### src/rtl/bus_pkg.sv
// rtl/bus_pkg.sv - shared phase encoding, request record and opcode decode for the nibble bus master
package bus_pkg;

    typedef enum logic [2:0] {
        PH_A1 = 3'd0,
        PH_A2 = 3'd1,
        PH_A3 = 3'd2,
        PH_M1 = 3'd3,
        PH_M2 = 3'd4,
        PH_X1 = 3'd5,
        PH_X2 = 3'd6,
        PH_X3 = 3'd7
    } phase_t;

    localparam logic       OP_FETCH  = 1'b0;
    localparam logic       OP_INJECT = 1'b1;

    localparam logic [3:0] SRC_OPR   = 4'h2;
    localparam logic [3:0] IO_OPR    = 4'hE;
    localparam logic [7:0] WR_FIRST  = 8'hE0;
    localparam logic [7:0] WR_LAST   = 8'hE7;
    localparam logic [7:0] RD_FIRST  = 8'hE8;
    localparam logic [7:0] RD_LAST   = 8'hEF;

    typedef struct packed {
        logic        op;
        logic [11:0] addr;
        logic [7:0]  instr;
        logic [7:0]  wdata;
        logic [1:0]  bank;
    } req_t;

    // SRC is any opcode in the 2x group with the low bit set
    function automatic logic is_src(input logic [7:0] instr);
        return (instr[7:4] == SRC_OPR) && instr[0];
    endfunction

    function automatic logic is_write(input logic [7:0] instr);
        return (instr >= WR_FIRST) && (instr <= WR_LAST);
    endfunction

    function automatic logic is_read(input logic [7:0] instr);
        return (instr >= RD_FIRST) && (instr <= RD_LAST);
    endfunction

endpackage

### src/rtl/bus_phase_ctr.sv
// rtl/bus_phase_ctr.sv - free-running eight-phase counter with the X3 sync marker
module bus_phase_ctr
    import bus_pkg::*;
(
    input  logic   clock,
    input  logic   reset,
    output phase_t phase,
    output logic   sync
);

    phase_t phase_q;
    phase_t phase_d;

    always_ff @(posedge clock or posedge reset) begin
        if (reset) begin
            phase_q <= PH_X3;
        end else begin
            phase_q <= phase_d;
        end
    end

    // X3 wraps to A1 through natural 3-bit overflow
    always_comb begin
        phase_d = phase_t'(phase_q + 3'd1);
    end

    always_comb begin
        phase = phase_q;
        sync  = (phase_q == PH_X3);
    end

endmodule

### src/rtl/bus_master.sv
// rtl/bus_master.sv - accepts one request per bus cycle in X3 and runs it over the next eight phases
module bus_master
    import bus_pkg::*;
(
    input  logic        clock,
    input  logic        reset,
    input  logic        req_valid,
    output logic        req_ready,
    input  logic        req_op,
    input  logic [11:0] req_addr,
    input  logic [7:0]  req_instr,
    input  logic [7:0]  req_wdata,
    input  logic [1:0]  req_bank,
    output logic        resp_valid,
    output logic [7:0]  resp_data,
    input  logic [3:0]  data_i,
    output logic [3:0]  data_o,
    output logic        data_en,
    output logic        sync,
    output logic        rom_cmd,
    output logic [3:0]  ram_cmd_n
);

    phase_t     phase;
    req_t       cur;
    logic       active;
    logic [3:0] opr;
    logic [3:0] opa;
    logic [3:0] rd_nib;
    logic       inj;
    logic       inj_src;
    logic       inj_io;
    logic       inj_wr;
    logic       inj_rd;
    logic       cmd_on;

    bus_phase_ctr u_phase_ctr (
        .clock (clock),
        .reset (reset),
        .phase (phase),
        .sync  (sync)
    );

    assign req_ready = (phase == PH_X3);

    assign inj     = (cur.op == OP_INJECT);
    assign inj_src = inj && is_src(cur.instr);
    assign inj_io  = inj && (cur.instr[7:4] == IO_OPR);
    assign inj_wr  = inj && is_write(cur.instr);
    assign inj_rd  = inj && is_read(cur.instr);

    // X3 both closes the running cycle and opens the next, so acceptance overwrites cur
    always_ff @(posedge clock or posedge reset) begin
        if (reset) begin
            active <= 1'b0;
            cur    <= '0;
            opr    <= 4'h0;
            opa    <= 4'h0;
            rd_nib <= 4'h0;
        end else begin
            if (phase == PH_X3) begin
                active <= req_valid;
                if (req_valid) begin
                    cur <= '{op: req_op, addr: req_addr, instr: req_instr,
                             wdata: req_wdata, bank: req_bank};
                end
            end
            if (active) begin
                case (phase)
                    PH_M1:   opr <= inj ? cur.instr[7:4] : data_i;
                    PH_M2:   opa <= inj ? cur.instr[3:0] : data_i;
                    PH_X2:   if (inj_rd) rd_nib <= data_i;
                    default: ;
                endcase
            end
        end
    end

    always_comb begin
        data_en = 1'b0;
        data_o  = 4'h0;
        cmd_on  = 1'b0;
        if (active) begin
            case (phase)
                PH_A1: begin
                    data_en = 1'b1;
                    data_o  = cur.addr[3:0];
                end
                PH_A2: begin
                    data_en = 1'b1;
                    data_o  = cur.addr[7:4];
                end
                PH_A3: begin
                    data_en = 1'b1;
                    data_o  = cur.addr[11:8];
                    cmd_on  = 1'b1;
                end
                PH_M1: begin
                    data_en = inj;
                    data_o  = inj ? cur.instr[7:4] : 4'h0;
                end
                PH_M2: begin
                    data_en = inj;
                    data_o  = inj ? cur.instr[3:0] : 4'h0;
                    cmd_on  = inj_io;
                end
                PH_X2: begin
                    if (inj_src) begin
                        data_en = 1'b1;
                        data_o  = cur.wdata[7:4];
                        cmd_on  = 1'b1;
                    end else if (inj_wr) begin
                        data_en = 1'b1;
                        data_o  = cur.wdata[3:0];
                    end
                end
                PH_X3: begin
                    if (inj_src) begin
                        data_en = 1'b1;
                        data_o  = cur.wdata[3:0];
                    end
                end
                default: ;
            endcase
        end
    end

    assign rom_cmd    = cmd_on;
    assign ram_cmd_n  = cmd_on ? ~(4'b0001 << cur.bank) : 4'hF;
    assign resp_valid = active && (phase == PH_X3);

    always_comb begin
        resp_data = 8'h00;
        if (resp_valid) begin
            if (!inj) begin
                resp_data = {opr, opa};
            end else if (inj_rd) begin
                resp_data = {4'h0, rd_nib};
            end
        end
    end

endmodule

### config.mk
export PLATFORM = asap7
export DESIGN_NAME = bus_master
export DESIGN_NICKNAME = d
export VERILOG_FILES = /design/src/rtl/bus_pkg.sv /design/src/rtl/bus_phase_ctr.sv /design/src/rtl/bus_master.sv
export SDC_FILE = /design/constraint.sdc
export NUM_CORES = 1
export LEC_CHECK = 0
export BUFFER_PORTS_ARGS = -buffer_cell BUFx2_ASAP7_75t_R
export CORE_MARGIN = 1
export CORE_UTILIZATION = 42
export CORNER = TC
export CTS_CLUSTER_DIAMETER = 5
export DETAILED_ROUTE_END_ITERATION = 8
export PLACE_DENSITY = 0.74
export SETUP_SLACK_MARGIN = 10.0
export SYNTH_ARGS = -nofsm -noshare
export SYNTH_HDL_FRONTEND = slang
export SYNTH_SLANG_ARGS = --single-unit
### constraint.sdc
# times in ps, capacitances in fF
create_clock -name clock -period 360 [get_ports clock]
set_clock_uncertainty 10 [all_clocks]
set_input_delay 0 -clock clock [delete_from_list [all_inputs] [get_ports clock]]
set_output_delay 0 -clock clock [all_outputs]
set_load 2 [all_outputs]
==> qor.csv, run 1 <==
stage,metric,value,unit
status,status,finished clean,
critical_path,required,350,ps
global_routing,grt_first_pass_wirelength,1.49,mm
sta,fmaxAchievable,2.81,GHz
route,drc,0,
sta,min_period_over_period,98.9,%
floorplanning,dieArea,134,sq um
route,drtIter0Drc,50,
floorplanning,pin_count,59,
critical_path,worstPathArrival,346,ps
route,ant_nets,0,
cts,cts_tree,built,
critical_path,start_kind,register,
sta,drv_slew,0,
cts,cts_buffers,5,
global_routing,top_usage_layer,M3,
flow_run,maxCapViolations,0,
floorplanning,die-height,11.6,microns
power_and_ir_drop,internal_power,0.227,mW
sta,period_minus_slack,356,ps
global_routing,use_m4,2.62,%
global_routing,grt_remaining_overflow,0,
synthesis,syn_area,38.6,sq um
place,dpl_cell_area,46.4,sq um
global_routing,grtUsagem2,18.2,%
layout,fin_area,59.5,sq um
layout,utilization,65.9,%
route,routed_wl,986,microns
global_routing,grt_start_max_net_pins,37,
worst_hold_path,hp-class,in -> reg,
synthesis,postSynth.asyncResetShare,100,%
place,io_buffers,58,
critical_path,crit_fanout,8,
worst_hold_path,hold_depth,4,
cts,clock_latency,61,ps
layout,fillers,450,
floorplanning,die_w,11.6,microns
synthesis,synthCells,276,
critical_path,worstSetupEndpointType,output port,
place,post-place-ws,53.6,ps
sta,worst_slack,3.80,ps
sta,rsz0062_at_grt,yes,
synthesis,yosys.cell_types.count,26,
sta,worst_pin_slew,131,ps
route,routedWlPerCell,1.61,microns
synthesis,yosysMostFrequentCell,OA21x2,
critical_path,r2r_cells,6,
global_routing,grt_pass1_vias,3388,
floorplanning,rows,35,
power_and_ir_drop,p_seq_share,46.4,%
power_and_ir_drop,comb_power_share,29.2,%
synthesis,netlist_top_cells_count,"OA21x2 (49), DFFASRHQNx1 (47), NAND2x1 (35), AO21x1 (22), OR3x1 (21)",
synthesis,ys.warnings.count,1,
synthesis,synth_area_leader_cell,DFFASRHQNx1,
floorplanning,initial_core_util,42.7,%
sta,setup_viol,0,
global_routing,gr-usage-m3,18.3,%
route,vias_per_cell,6.01,
cts,htree_levels,2,
sta,slew_headroom,58.9,%
power_and_ir_drop,net-switching-power,0.103,mW
synthesis,synth-main-ff-cell,DFFASRHQNx1,
layout,fin_nets,578,
power_and_ir_drop,power.leakage,47.2,nW
synthesis,ys_top_cells_by_area,"DFFASRHQNx1 (46%), OA21x2 (13%), NAND2x1 (7.9%)",
route,dr.pass1.iters,4,
synthesis,synth.top_cell.area_share,46.1,%
synthesis,ys_seq_elements,47,
route,vias,3675,
floorplanning,coreArea,90.3,sq um
power_and_ir_drop,powerDensity,5550,mW/mm^2
cts,cts.path.max_buffers,2,
power_and_ir_drop,power,0.330,mW
layout,area_growth_syn_to_layout,54.2,%
layout,diodes,0,
layout,layout-drive-gt1-share,58.8,%
place,dpl.hpwl,606,microns
sta,finalHoldViolCount,0,
cts,clk_pin_slew_worst_paths,49,ps
cts,cts_sinks,47,
place,gp_congestion,0.572,
global_routing,grt_usage,8.45,%
synthesis,syn_area_per_cell,0.140,sq um
power_and_ir_drop,ir_drop,1.92,mV
critical_path,path_class,reg -> out,
cts,clock-root-buffer,BUFx2,
synthesis,seq_area_frac_synth,46.1,%
power_and_ir_drop,p_clk_share,24.4,%
power_and_ir_drop,switching_share,31.3,%
[kinds of logic after synthesis]
| kind of cell | count (synthesis) | share of synthesized area, % |
|---|---|---|
| AOI/OAI and AO/OA | 92 | 25.0 |
| xor gates and xnor gates | 1 | 0.415 |
| buffers and inverters | 39 | 5.97 |
| DFF | 47 | 46.1 |
| other | 1 | 0.113 |
| and+or+nand+nor | 96 | 22.4 |
[cell usage in the layout (no fill, tap or decap), types with 2 or more instances in the layout]
master,count
INVx1,18
TIEHIx1,47
BUFx3,30
BUFx2,202
OR2x2,7
BUFx6f,2
NOR2x1,9
OA21x2,49
AO21x1,22
OR3x1,20
DFFASRHQNx1,47
AOI21x1,7
OAI22x1,4
OA211x2,6
AND2x2,9
NAND2x1,35
OR4x1,11
INVx2,3
[metal layers]
metal / up-vias / wire length (microns)
M6: 0 / 0
M4: 43 / 106
M5: 0 / 24
M7: - / 0
M2: 1949 / 329
M3: 255 / 526
M1: 1428 / -
[per-stage QoR]
step                      hold WS (ps)  std cells  TNS (ps)
after CTS                        -52.3        560         0
after global placement            17.1        441         0
final                             3.40        611         0
after global routing           -0.0103        611     -28.3
after detailed placement          17.2        441         0
after floorplan                  0.673        322         0
[power by group through the flow]
| stage | clock, mW | sequential [mW] | combinational [mW] |
|---|---|---|---|
| after global placement | 0 | 0.158 | 0.0592 |
| final | 0.0805 | 0.153 | 0.0965 |
| after detailed placement | 0 | 0.158 | 0.0598 |
| after floorplan | 0 | 0.156 | 0.0479 |
| after global routing | 0.0846 | 0.154 | 0.101 |
| after CTS | 0.0802 | 0.153 | 0.0859 |
[state kept, by name, indices dropped and copies added, names as in the netlist]
name and count:
active 1, u_phase_ctr.phase 3, inj 1, opr 4, opa 4, rd_nib 4, cur 30
[worst paths after layout]
path	startpoint	to	slack (ps)
max	inj	data_o[2]	4
min	req_valid	active	3
max reg2reg	u_phase_ctr.phase[2]	rd_nib[3]	37
min reg2reg	opr[1]	opr[1]	48
max in group asynchronous	reset	u_phase_ctr.phase[2]	227
min in group asynchronous	reset	u_phase_ctr.phase[0]	12
[cell type report]
| type | count | area, sq um | area share (%) |
|---|---|---|---|
| clock buffers | 6 | 0.539 | 0.906 |
| clock inverters | 2 | 0.190 | 0.318 |
| repair buffers | 229 | 17.3 | 29.0 |
| flip-flops and latches | 47 | 17.8 | 29.9 |
| tie cells | 47 | 2.06 | 3.45 |
| multi-input cells | 189 | 18.6 | 31.3 |
| inverters | 21 | 0.962 | 1.62 |
| well taps | 70 | 2.04 | 3.43 |
[worst max-delay path: stages, from the launching register on]
cell and delay, ps:
DFFASRHQNx1 76, OR2x2 31, OR5x2 65, OA21x2 30, OR4x1 39, AOI21x1 16, BUFx3 27
[what timing repair did]
item / CTS / global route
endpoints found under the hold margin: 68 / 59
gates resized for setup: 9 / 4
pin swaps: 6 / 7
endpoints found under the setup margin: 15 / 17
hold buffers: 102 / 46
setup buffers: 9 / 6
Power figures use the tool's default switching activity.
==> run 2, diff against run 1 <==
- HOLD_SLACK_MARGIN: not set -> 12.0
==> run 2 against run 1 <==
Effect of this change:
- sequential share of layout area is 0.92 points lower
- combinational power up 6%
- flip-flop and latch count unchanged
- design area is 3.2% higher
- register-to-register slack about the same
- critical path type unchanged
- highest routed layer unchanged
==> qor.csv, run 2 (same netlist as run 1, synthesis figures left out) <==
stage,metric,value,unit
sta,drv_slew,0,
sta,finalHoldViolCount,0,
floorplanning,pin_count,59,
place,placed_cells,441,
route,drt-m2-wl,335,microns
cts,htree_levels,2,
route,drc,0,
status,status,finished clean,
global_routing,grt_start_max_net_pins,37,
sta,rsz0062_at_grt,yes,
layout,fin_area,61.4,sq um
floorplanning,dieArea,134,sq um
cts,cts_buffers,5,
cts,clk_pin_slew_worst_paths,51,ps
place,gp_congestion,0.572,
route,ant_nets,0,
floorplanning,die_w,11.6,microns
floorplanning,die-height,11.6,microns
worst_hold_path,hp-class,in -> reg,
critical_path,path_class,reg -> out,
layout,regMostFlops,cur,
floorplanning,initial_core_util,42.7,%
power_and_ir_drop,ir_drop,1.88,mV
global_routing,grt_remaining_overflow,0,
sta,fmaxAchievable,2.80,GHz
global_routing,grt_pass1_vias,3389,
place,io_buffers,58,
sta,setup_viol,0,
route,routedWlPerCell,1.59,microns
floorplanning,rows,35,
power_and_ir_drop,power.leakage,49.0,nW
critical_path,crit_fanout,8,
critical_path,worstPathArrival,347,ps
layout,layout-drive-gt1-share,60.7,%
layout,diodes,0,
cts,cts.path.max_buffers,2,
route,vias,3864,
floorplanning,coreArea,90.3,sq um
layout,largest_reg_flops,30,
sta,min_period_over_period,99.2,%
power_and_ir_drop,power,0.336,mW
route,routed-wl-m3,532,microns
sta,worst_pin_slew,134,ps
layout,mostFrequentLayoutCells,"BUFx2 (228), OA21x2 (49), DFFASRHQNx1 (47), TIEHIx1 (47), NAND2x1 (35)",
route,drtIter0Drc,48,
place,dpl_cell_area,46.4,sq um
layout,utilization,68.0,%
global_routing,grt_first_pass_wirelength,1.49,mm
route,routed_wl,1.01,mm
global_routing,grt_usage,8.45,%
critical_path,worstSetupEndpointType,output port,
cts,clock-root-buffer,BUFx2,
cts,cts_tree,built,
route,vias_per_cell,6.07,
cts,clock_latency,62,ps
layout,fin_nets,604,
route,dr.pass1.iters,4,
cts,cts_sinks,47,
flow_run,maxCapViolations,0,
power_and_ir_drop,powerDensity,5470,mW/mm^2
route,wl_m4,109,microns
layout,area_growth_syn_to_layout,59.1,%
sta,slew_headroom,58.1,%
layout,layout_commonest_cell,BUFx2,
place,dpl.hpwl,606,microns
critical_path,start_kind,register,
critical_path,required,350,ps
layout,fin_cells,637,
sta,period_minus_slack,357,ps
-- run 2: changes by cell type in the layout (fill, tap and decap cells not counted) --
cell and change:
BUFx2 +26
-- run 2: layout make-up --
cell class                 count  area [sq um]
sequential                    47          17.8
clock buffer                   6         0.539
fill                         435          28.9
tap                           70          2.04
tie                           47          2.06
clock inverter                 2         0.190
inverter                      21         0.962
multi-input combinational    189          18.6
timing repair buffer         255          19.2
-- run 2: power by group --
group          switching (mW)  internal (mW)  total (mW)
clock                  0.0537         0.0267      0.0804
sequential             0.0126          0.140       0.153
combinational          0.0382         0.0640       0.102
total                   0.105          0.231       0.336
-- run 2: worst paths after layout --
path	from	end	slack, ps	cells past startpoint
max reg2reg	u_phase_ctr.phase[2]	rd_nib[3]	36	6
min reg2reg	opr[1]	opr[1]	48	1
min	req_addr[1]	cur[19]	14	6
max in group asynchronous	reset	u_phase_ctr.phase[1]	239	7
min in group asynchronous	reset	cur[16]	21	7
max	inj	data_o[1]	3	6
-- run 2: stage by stage --
step	hold slack (ps)	worst slack (ps)	TNS [ps]
floorplan	0.673	76.5	0
finish	14.2	2.81	0
global route	12.0	-7.78	-31.5
detailed placement	17.2	53.6	0
CTS	-52.3	4.58	0
global placement	17.1	53.4	0
-- run 2: layer usage --
metal	part of all wire, %	vias up	global-route usage [%]
M3	53	279	18.2
M1	-	1480	-
M5	3.2	0	2.00
M2	33	2057	18.2
M7	0	-	0
M4	11	48	2.62
M6	0	0	0
-- run 2: critical path, cell delays in order, from the launching register on --
cell,delay (ps)
DFFASRHQNx1,77
OR2x2,31
OR5x2,65
OA21x2,30
OR4x1,40
AOI21x1,16
BUFx3,27
-- run 2: what timing repair did --
item	4_1_cts	5_1_grt
endpoints found under the setup margin	15	17
hold endpoints to repair	68	85
hold buffers	102	72
pin swaps	6	7
setup buffers	9	6
gates cloned	0	0
gates resized for setup	9	4
